### src/rtl/pc_redirect_arb_pkg.sv
// Shared constants and types for the IFU PC-redirect path.
package risXv_macro;

  localparam int unsigned XLEN          = 32;
  localparam int unsigned REDIR_SRC_NUM = 4;

  localparam int unsigned REDIR_IF0 = 0;
  localparam int unsigned REDIR_IF1 = 1;
  localparam int unsigned REDIR_IF2 = 2;
  localparam int unsigned REDIR_EXU = 3;

  typedef enum logic {
    REDIR_IDLE,
    REDIR_HOLD
  } redir_state_e;

  typedef struct packed {
    logic            valid;
    logic [XLEN-1:0] npc;
  } redir_req_t;

endpackage

### src/rtl/pc_redirect_arb_prio.sv
// Combinational highest-index-first one-hot arbiter with found flag and binary index.
module prio_onehot_arb #(
  parameter int unsigned N    = 4,
  parameter int unsigned IdxW = (N > 1) ? $clog2(N) : 1
) (
  input  logic [N-1:0]    i_req,
  output logic [N-1:0]    o_onehot,
  output logic            o_found,
  output logic [IdxW-1:0] o_idx
);

  // Ascending scan; the last hit (highest index) wins.
  always_comb begin
    o_onehot = '0;
    o_found  = 1'b0;
    o_idx    = '0;
    for (int i = 0; i < int'(N); i++) begin
      if (i_req[i]) begin
        o_onehot    = '0;
        o_onehot[i] = 1'b1;
        o_found     = 1'b1;
        o_idx       = IdxW'(i);
      end
    end
  end

endmodule

### src/rtl/pc_redirect_arb.sv
// Registered fixed-priority PC-redirect arbiter with valid/ready hold and squash window.
// Optional per-source grant/drop counters under PC_REDIR_PERF_EN.
module pc_redirect_arb
  import risXv_macro::*;
#(
  parameter int unsigned SRC_NUM    = REDIR_SRC_NUM,
  parameter int unsigned PC_W       = 32,
  parameter int unsigned SQUASH_CYC = 2
) (
  input  logic                    i_clk,
  input  logic                    i_rst_n,
  input  logic [SRC_NUM-1:0]      i_src_valid,
  input  logic [SRC_NUM*PC_W-1:0] i_src_npc,
  input  logic                    i_pcgen_ready,
  output logic [SRC_NUM-1:0]      o_src_grant,
  output logic                    o_redir_valid,
  output logic [PC_W-1:0]         o_redir_npc,
  output logic [SRC_NUM-1:0]      o_redir_src,
  output logic [SRC_NUM-1:0]      o_flush_mask
`ifdef PC_REDIR_PERF_EN
  ,
  output logic [SRC_NUM*16-1:0]   o_perf_acc_cnt,
  output logic [SRC_NUM*16-1:0]   o_perf_drop_cnt
`endif
);

  localparam int unsigned IdxW = (SRC_NUM > 1) ? $clog2(SRC_NUM) : 1;
  localparam int unsigned CntW = (SQUASH_CYC > 0) ? $clog2(SQUASH_CYC + 1) : 1;

  redir_state_e      stateQ, stateD;
  logic [IdxW-1:0]   heldIdxQ;
  logic [CntW-1:0]   sqCntQ;
  logic [IdxW-1:0]   sqIdxQ;

  logic [SRC_NUM-1:0] eligible;
  logic [SRC_NUM-1:0] candOh;
  logic               candFound;
  logic [IdxW-1:0]    candIdx;
  logic [SRC_NUM-1:0] flushSel;
  logic [PC_W-1:0]    npcSel;
  logic               accept;

  // Requests below the last winner come from the wrong path while the window is open.
  always_comb begin
    eligible = '0;
    for (int j = 0; j < int'(SRC_NUM); j++) begin
      eligible[j] = i_src_valid[j] & ~((sqCntQ != '0) && (IdxW'(j) < sqIdxQ));
    end
  end

  prio_onehot_arb #(
    .N    (SRC_NUM),
    .IdxW (IdxW)
  ) uCandArb (
    .i_req    (eligible),
    .o_onehot (candOh),
    .o_found  (candFound),
    .o_idx    (candIdx)
  );

  always_comb begin
    npcSel   = '0;
    flushSel = '0;
    for (int j = 0; j < int'(SRC_NUM); j++) begin
      if (candOh[j]) npcSel = i_src_npc[j*PC_W +: PC_W];
      flushSel[j] = (IdxW'(j) < candIdx);
    end
  end

  always_comb begin
    stateD = stateQ;
    accept = 1'b0;
    unique case (stateQ)
      REDIR_IDLE: begin
        if (candFound) begin
          accept = 1'b1;
          stateD = REDIR_HOLD;
        end
      end
      REDIR_HOLD: begin
        if (i_pcgen_ready) begin
          if (candFound) accept = 1'b1;
          else           stateD = REDIR_IDLE;
        end else if (candFound && (candIdx >= heldIdxQ)) begin
          // Older (or same-stage newer) redirect supersedes the held one.
          accept = 1'b1;
        end
      end
      default: stateD = REDIR_IDLE;
    endcase
  end

  assign o_src_grant = accept ? candOh : '0;

  always_ff @(posedge i_clk or negedge i_rst_n) begin
    if (!i_rst_n) begin
      stateQ        <= REDIR_IDLE;
      heldIdxQ      <= '0;
      o_redir_valid <= 1'b0;
      o_redir_npc   <= '0;
      o_redir_src   <= '0;
      o_flush_mask  <= '0;
    end else begin
      stateQ <= stateD;
      if (accept) begin
        heldIdxQ      <= candIdx;
        o_redir_valid <= 1'b1;
        o_redir_npc   <= npcSel;
        o_redir_src   <= candOh;
        o_flush_mask  <= flushSel;
      end else if (stateD == REDIR_IDLE) begin
        o_redir_valid <= 1'b0;
        o_redir_src   <= '0;
        o_flush_mask  <= '0;
      end
    end
  end

  always_ff @(posedge i_clk or negedge i_rst_n) begin
    if (!i_rst_n) begin
      sqCntQ <= '0;
      sqIdxQ <= '0;
    end else if (accept) begin
      sqCntQ <= CntW'(SQUASH_CYC);
      sqIdxQ <= candIdx;
    end else if (sqCntQ != '0) begin
      sqCntQ <= sqCntQ - 1'b1;
    end
  end

`ifdef PC_REDIR_PERF_EN
  for (genvar s = 0; s < int'(SRC_NUM); s++) begin : gPerf
    logic [15:0] accQ;
    logic [15:0] dropQ;

    always_ff @(posedge i_clk or negedge i_rst_n) begin
      if (!i_rst_n) begin
        accQ  <= '0;
        dropQ <= '0;
      end else begin
        if (o_src_grant[s] && (accQ != 16'hFFFF)) accQ <= accQ + 16'd1;
        if (i_src_valid[s] && !o_src_grant[s] && (dropQ != 16'hFFFF)) dropQ <= dropQ + 16'd1;
      end
    end

    assign o_perf_acc_cnt[s*16 +: 16]  = accQ;
    assign o_perf_drop_cnt[s*16 +: 16] = dropQ;
  end
`endif

endmodule

### config.mk
export PLATFORM = ihp-sg13g2
export DESIGN_NAME = pc_redirect_arb
export DESIGN_NICKNAME = d
export VERILOG_FILES = /design/src/rtl/pc_redirect_arb_pkg.sv /design/src/rtl/pc_redirect_arb_prio.sv /design/src/rtl/pc_redirect_arb.sv
export SDC_FILE = /design/constraint.sdc
export NUM_CORES = 1
export LEC_CHECK = 0
export BUFFER_PORTS_ARGS = -buffer_cell sg13g2_buf_1
export CAP_MARGIN = 5
export CELL_PAD_IN_SITES_DETAIL_PLACEMENT = 0
export CELL_PAD_IN_SITES_GLOBAL_PLACEMENT = 2
export CORE_MARGIN = 35
export CORE_UTILIZATION = 27
export CTS_CLUSTER_SIZE = 6
export DETAILED_ROUTE_END_ITERATION = 7
export HOLD_SLACK_MARGIN = 0.03
export PLACE_DENSITY = 0.93
export SLEW_MARGIN = 30
export SYNTH_ARGS = -nofsm -noshare
export SYNTH_HDL_FRONTEND = slang
export SYNTH_SLANG_ARGS = --single-unit
export TNS_END_PERCENT = 5
### constraint.sdc
create_clock -name i_clk -period 1.95 [get_ports i_clk]
set_input_delay 0.585 -clock i_clk [delete_from_list [all_inputs] [get_ports i_clk]]
set_output_delay 0.585 -clock i_clk [all_outputs]
set_load 0.02 [all_outputs]
==> results.json, run 1 <==
{
  "status": "completed",
  "fp.dieW_um": 202.6,
  "finalSetupViolations": 0,
  "setup_slack_ns": 0.06803,
  "final_hold_viol_count": 0,
  "globalplace.congestion": 0.6142,
  "cp.required_ns": 1.36,
  "drt-pass1-iter-count": 4,
  "fanout_violations": 0,
  "core_region_area_um2": 17030,
  "synth.net_count": 409,
  "grt_overflow": 0,
  "synth.area.top_cells": "dfrbpq_1 45%, mux2_1 13%, a221oi_1 9.8%, o21ai_1 6.9%, and2_1 6.3%",
  "critPathMaxFanout": 6,
  "finClkSkew_ns": 0.006563,
  "num_tap_cells": 0,
  "p_leak_nw": 696.1,
  "fin_total_pwr_mw": 3.200,
  "ant_nets": 0,
  "tritoncts_num_sinks": 44,
  "tritoncts": "built",
  "number_of_rows_created_at_floorplan": 34,
  "ff_to_ff_end": "o_redir_npc[19]",
  "ys.warnings.count": 1,
  "yosysSeqAreaShare_pct": 45.43,
  "time_the_worst_path_needs_with_i_o_delays_and_setup_ns": 1.882,
  "hpwl_mm": 15.17,
  "max_clock_freq_mhz": 531.4,
  "drive_above_1_share_pct": 4.499,
  "groute.usage.overall_pct": 5.480,
  "area_growth_pct": 31.55,
  "max-vdd-ir-drop_mv": 4.823,
  "worstSetupStartpointType": "input pin",
  "die-area_um2": 41030,
  "cts_inserted_buffers": 9,
  "hold_end": "o_redir_valid",
  "tightestPinTransition_ns": 0.2285,
  "worstSetupPathType": "in -> out",
  "post_drt_wl_per_cell_um": 34.79,
  "top_level_ports": 180,
  "die-height_um": 202.6,
  "post_synth.cell_area_avg_um2": 17.32,
  "final-max-slew-violation-count": 0,
  "synth.ff_latch_count": 44,
  "syn_area_um2": 4745,
  "synth.top_cell.area_share_pct": 45.43,
  "final_worst_path_period_share_pct": 96.51,
  "cts_htree_levels": 3,
  "unrepaired_setup_endpoints_after_global_routing": "false",
  "synth-main-ff-cell": "dfrbpq_1",
  "post_cts_hold_buffer_count": 0,
  "design.final.nets": 622,
  "worst_hold_path.num_cells": 2,
  "remaining_routing_drc_violations": 0,
  "grt_antenna_before_repair": 0,
  "worst_skew_pair.late_latency_ns": 0.23,
  "finalWirelength_mm": 17.01,
  "power_density_nw_per_um2": 512.7,
  "synthesis.instances": 274,
  "crit_path_end_kind": "output port",
  "reg2reg_depth": 8,
  "grt_start_max_net_pins": 9,
  "max_cap_violations": 0,
  "vias_per_cell": 5.401,
  "grt_first_pass_wirelength_mm": 24.37,
  "antenna_cells_inserted": 0,
  "clk_root_buffer_cell": "buf_4",
  "worst_setup_hold_path_clk_slew_ns": 0.05,
  "dp_slack_ns": -0.02802,
  "io_buffer_count": 178,
  "number_of_global_route_vias_before_repair": 2889,
  "max_transition_margin_pct": 90.89,
  "worst_hold_path_type": "reg -> reg",
  "detailroute.via_count": 2641,
  "r2r_setup_slack_ns": 0.32,
  "max-clock-path-buffers": 2,
  "timing.critical_path.arrival_ns": 1.30,
  "synth_cell_type_count": 24,
  "worst_r2r_startpoint": "sqCntQ[0]",
  "hold_path.startpoint": "o_redir_valid",
  "initialDrtViolationCount": 127,
  "initial_core_utilization_pct": 27.87,
  "yosysTopAreaCell": "dfrbpq_1"
}
-- placed cells by master, fill, tap and decap left out --
| cell type | n |
|---|---|
| nand2b_1 | 4 |
| and3_1 | 2 |
| buf_1 | 214 |
| nor2b_2 | 2 |
| buf_8 | 1 |
| a21o_1 | 9 |
| or2_1 | 3 |
| a221oi_1 | 32 |
| buf_4 | 9 |
| nand2_1 | 1 |
| a22oi_1 | 1 |
| nor2b_1 | 1 |
| nor2_1 | 4 |
| a21oi_1 | 4 |
| buf_2 | 9 |
| dfrbpq_1 | 44 |
| nand4_1 | 2 |
| tielo | 1 |
| nor3_2 | 1 |
| inv_1 | 41 |
| and2_1 | 33 |
| o21ai_1 | 36 |
| nand3_1 | 1 |
| mux2_1 | 33 |
| nor3_1 | 1 |
-- per-stage QoR --
| stage | std cells | area (µm²) | hold WS [ns] | TNS (ns) | util (%) |
|---|---|---|---|---|---|
| after detailed placement | 475 | 6078 | 0.2960 | -0.07759 | 35.70 |
| final | 489 | 6242 | 0.3066 | 0 | 36.66 |
| after CTS | 488 | 6231 | 0.3098 | 0 | 36.59 |
| after global routing | 489 | 6242 | 0.3244 | 0 | 36.66 |
| after floorplan | 274 | 4748 | 0.2601 | 0 | - |
| after global placement | 475 | 6078 | 0.2825 | -0.005548 | 35.70 |
-- kinds of logic after synthesis --
family / count (synthesis) / share of synthesized area (%)
mux: 33 / 12.62
simple gates: 55 / 10.78
buf+inv: 59 / 10.94
flops: 44 / 45.43
other cells: 1 / 0.1530
compound gates: 82 / 20.08
-- Yosys cell counts, drive strengths merged, types with 3 or more instances --
| master | number |
|---|---|
| nor2b | 3 |
| nor2 | 4 |
| and2 | 33 |
| a21o | 9 |
| a221oi | 32 |
| or2 | 3 |
| o21ai | 36 |
| mux2 | 33 |
| dfrbpq | 44 |
| inv | 37 |
| nand2b | 4 |
| a21oi | 4 |
| buf | 22 |
-- repair_timing --
| item | CTS | global route |
|---|---|---|
| hold endpoints to repair | 0 | 0 |
| setup buffers | 0 | 1 |
| resized for setup | 0 | 2 |
| endpoints found under the setup margin | 0 | 2 |
-- area by class of cell --
type / count / area [µm²]
clock buffers: 9 / 130.6
flip-flops and latches: 44 / 2156
repair buffers: 224 / 1658
tie cells: 1 / 7.258
multi-input cells: 170 / 2067
fillers: 1138 / 10780
clock inverters: 4 / 21.77
inverters: 37 / 201.4
-- sequential cells by signal (all words and copies together) (netlist names) --
| register | count |
|---|---|
| sqCntQ | 2 |
| o_redir_src | 4 |
| stateQ | 1 |
| o_redir_valid | 1 |
| o_flush_mask | 2 |
| sqIdxQ | 2 |
| o_redir_npc | 32 |
-- power breakdown --
part	switching [mW]	internal, mW
combinational	0.584	0.475
sequential	0.112	1.64
clock	0.208	0.176
-- critical path, stage by stage --
cell     delay [ns]
buf_1          0.10
nor2_1         0.08
a22oi_1        0.12
nor3_2         0.19
nor2b_1        0.10
buf_2          0.12
-- metal layers --
metal	routed length, µm	vias up	global-route usage (%)
Metal1	-	1429	-
Metal4	223	0	0
Metal3	7964	41	9.014
Metal5	0	-	0
Metal2	8825	1171	13.35
-- how the worst max path moves through the flow --
stage,start,end,slack [ns],depth (start not counted)
finish,i_src_valid[2],o_src_grant[2],0.07,6
global route,i_src_valid[2],o_src_grant[2],0.02,6
CTS,i_src_valid[2],o_src_grant[0],0.07,6
detailed placement,i_src_valid[2],o_redir_npc[19],-0.03,8
global placement,i_src_valid[0],o_redir_npc[19],-0.006,9
floorplan,i_src_valid[3],o_src_grant[2],0.003,5
Note: power is estimated with default switching activity, not from simulation.
==> run 2: changes to the inputs <==
--- a/config.mk
+++ b/config.mk
@@ -11,6 +11,7 @@
 export CELL_PAD_IN_SITES_GLOBAL_PLACEMENT = 2
 export CORE_MARGIN = 35
 export CORE_UTILIZATION = 27
+export CTS_BUF_LIST = sg13g2_buf_8
 export CTS_CLUSTER_SIZE = 6
 export DETAILED_ROUTE_END_ITERATION = 7
 export HOLD_SLACK_MARGIN = 0.03
==> run 2 against run 1 <==
Net effect:
- sequential power about the same
- fmax increased by 0.20%
- utilization increased by 0.48 points
- register-to-register slack about the same
- die area unchanged
- highest routed layer unchanged
- global-route usage about the same
==> results.json, run 2 (same netlist as run 1, synthesis figures left out) <==
{
  "status": "completed",
  "power.combinational.fraction_pct": 31.1,
  "final-max-slew-violation-count": 0,
  "final_cell_area_um2": 6323,
  "drive_above_1_share_pct": 4.499,
  "hold_path.startpoint": "o_redir_valid",
  "grt_first_pass_wirelength_mm": 24.43,
  "hpwl_mm": 15.17,
  "post_cts_hold_buffer_count": 0,
  "finClkSkew_ns": 0.002641,
  "reg2reg_depth": 8,
  "power_density_nw_per_um2": 537.3,
  "largest-register": "o_redir_npc",
  "finalWirelength_mm": 17.02,
  "top_regs": "o_redir_npc x32, o_redir_src x4",
  "most_common_cell_after_layout_fill_and_taps_aside": "buf_1",
  "max-clock-path-buffers": 2,
  "drt-pass1-iter-count": 4,
  "tritoncts": "built",
  "dp_slack_ns": -0.02802,
  "p_seq_share_pct": 51.9,
  "grt_overflow": 0,
  "clk_root_buffer_cell": "buf_8",
  "max_transition_margin_pct": 90.79,
  "cts_inserted_buffers": 9,
  "area_growth_pct": 33.27,
  "max-vdd-ir-drop_mv": 5.156,
  "worst_hold_path_type": "reg -> reg",
  "grt_antenna_before_repair": 0,
  "most-common-layout-cells": "214 x buf_1, 44 x dfrbpq_1, 41 x inv_1, 36 x o21ai_1",
  "ant_nets": 0,
  "final_total_negative_setup_slack_ns": 0,
  "largest_register_ffs": 32,
  "slowest_stage": "nor3_2",
  "cts_htree_levels": 3,
  "die-height_um": 202.6,
  "finalSetupViolations": 0,
  "cp_num_buf_inv": 2,
  "fp.dieW_um": 202.6,
  "post_drt_wl_per_cell_um": 34.81,
  "unrepaired_setup_endpoints_after_global_routing": "false",
  "route.layer.metal2.wl_mm": 8.868,
  "tritoncts_num_sinks": 44,
  "cells_along_the_critical_path": "buf_1 -> nor2_1 -> a22oi_1 -> nor3_2 -> nor2b_1 -> buf_2",
  "critPathMaxFanout": 6,
  "die-area_um2": 41030,
  "n_fill_cell": 1132,
  "timing.critical_path.arrival_ns": 1.29,
  "worst_setup_hold_path_clk_slew_ns": 0.03,
  "core_region_area_um2": 17030,
  "num_tap_cells": 0,
  "final_hold_viol_count": 0,
  "worst_r2r_startpoint": "sqCntQ[0]",
  "antenna_cells_inserted": 0,
  "remaining_routing_drc_violations": 0,
  "number_of_rows_created_at_floorplan": 34,
  "vias_per_cell": 5.431,
  "dr_wl_metal4_um": 214,
  "top_level_ports": 180,
  "max_clock_freq_mhz": 532.4,
  "ff_to_ff_end": "o_redir_npc[19]",
  "worst_skew_pair.late_latency_ns": 0.17,
  "cp.required_ns": 1.36,
  "worst_hold_path.num_cells": 2,
  "groute.usage.overall_pct": 5.494,
  "fin_worst_hold_slack_ns": 0.3025,
  "setup_slack_ns": 0.07171,
  "time_the_worst_path_needs_with_i_o_delays_and_setup_ns": 1.878,
  "number_of_global_route_vias_before_repair": 2890,
  "fanout_violations": 0,
  "switching_power_uw": 927.1,
  "globalplace.congestion": 0.6142,
  "r2r_setup_slack_ns": 0.33,
  "p_sw_share_pct": 27.29,
  "initial_core_utilization_pct": 27.87,
  "initialDrtViolationCount": 156,
  "tightestPinTransition_ns": 0.2310,
  "metal3RoutedLength_mm": 7.940,
  "cell_family_contributing_the_most_delay_on_the_critical_path": "simple AND/OR/NAND/NOR gates",
  "design.final.nets": 622,
  "io_buffer_count": 178,
  "detailroute.via_count": 2656,
  "worstSetupStartpointType": "input pin",
  "grt_start_max_net_pins": 9,
  "final_worst_path_period_share_pct": 96.32,
  "placedInstanceArea_um2": 6078,
  "worstSetupPathType": "in -> out",
  "clockPowerShare_pct": 17.0,
  "internal_power_mw": 2.470,
  "crit_path_end_kind": "output port",
  "p_leak_nw": 694.1,
  "hold_end": "o_redir_valid",
  "max_cap_violations": 0,
  "crit_path_max_incr_delay_ns": 0.19
}
[run 2: cell types whose count changed in the layout (fill, tap and decap cells not counted)]
cell   before  now
buf_8       1   10
buf_4       9    0
[run 2: per-stage QoR]
step	utilization [%]	total power, mW	std cells
6_report	37.14	3.398	489
5_1_grt	37.14	3.593	489
4_1_cts	37.07	3.453	488
3_5_place_dp	35.70	2.860	475
3_3_place_gp	35.70	2.840	475
2_1_floorplan	-	2.506	274
[run 2: per-layer routing]
metal   vias to the layer above  share of wire (%)  GRT usage, %
Metal2                     1187                 52         13.38
Metal5                        -                  0             0
Metal3                       41                 47         9.039
Metal1                     1428                  -             -
Metal4                        0                1.3             0
[run 2: power by group through the flow]
stage / clock (mW) / combinational, mW / sequential (mW)
after detailed placement: 0 / 1.08 / 1.77
final: 0.579 / 1.06 / 1.76
after CTS: 0.600 / 1.09 / 1.77
after floorplan: 0 / 0.591 / 1.92
after global placement: 0 / 1.08 / 1.76
after global routing: 0.636 / 1.17 / 1.79
[run 2: worst max path at each step]
| stage | from | endpoint | slack [ns] | depth (start not counted) |
|---|---|---|---|---|
| after floorplan | i_src_valid[3] | o_src_grant[2] | 0.003 | 5 |
| after global placement | i_src_valid[0] | o_redir_npc[19] | -0.006 | 9 |
| after detailed placement | i_src_valid[2] | o_redir_npc[19] | -0.03 | 8 |
| after CTS | i_src_valid[2] | o_src_grant[0] | 0.07 | 6 |
| after global routing | i_src_valid[2] | o_src_grant[2] | 0.02 | 6 |
| final | i_src_valid[2] | o_src_grant[2] | 0.07 | 6 |
[run 2: repair_timing]
| action | CTS | global route |
|---|---|---|
| endpoints found under the setup margin | 0 | 2 |
| resized for setup | 0 | 2 |
| setup buffers | 0 | 1 |
[run 2: cell type report]
type	instances	area [µm²]	area share [%]
Inverter	37	201.4	3.185
Clock buffer	9	212.3	3.357
Clock inverter	4	21.77	0.3443
Multi-Input combinational cell	170	2067	32.68
Timing Repair Buffer	224	1658	26.23
Tie cell	1	7.258	0.1148
Sequential cell	44	2156	34.09
[run 2: tightest hold or removal path, stage by stage, from the launching register on]
cell and delay (ns):
dfrbpq_1 0.18, inv_1 0.03, o21ai_1 0.06
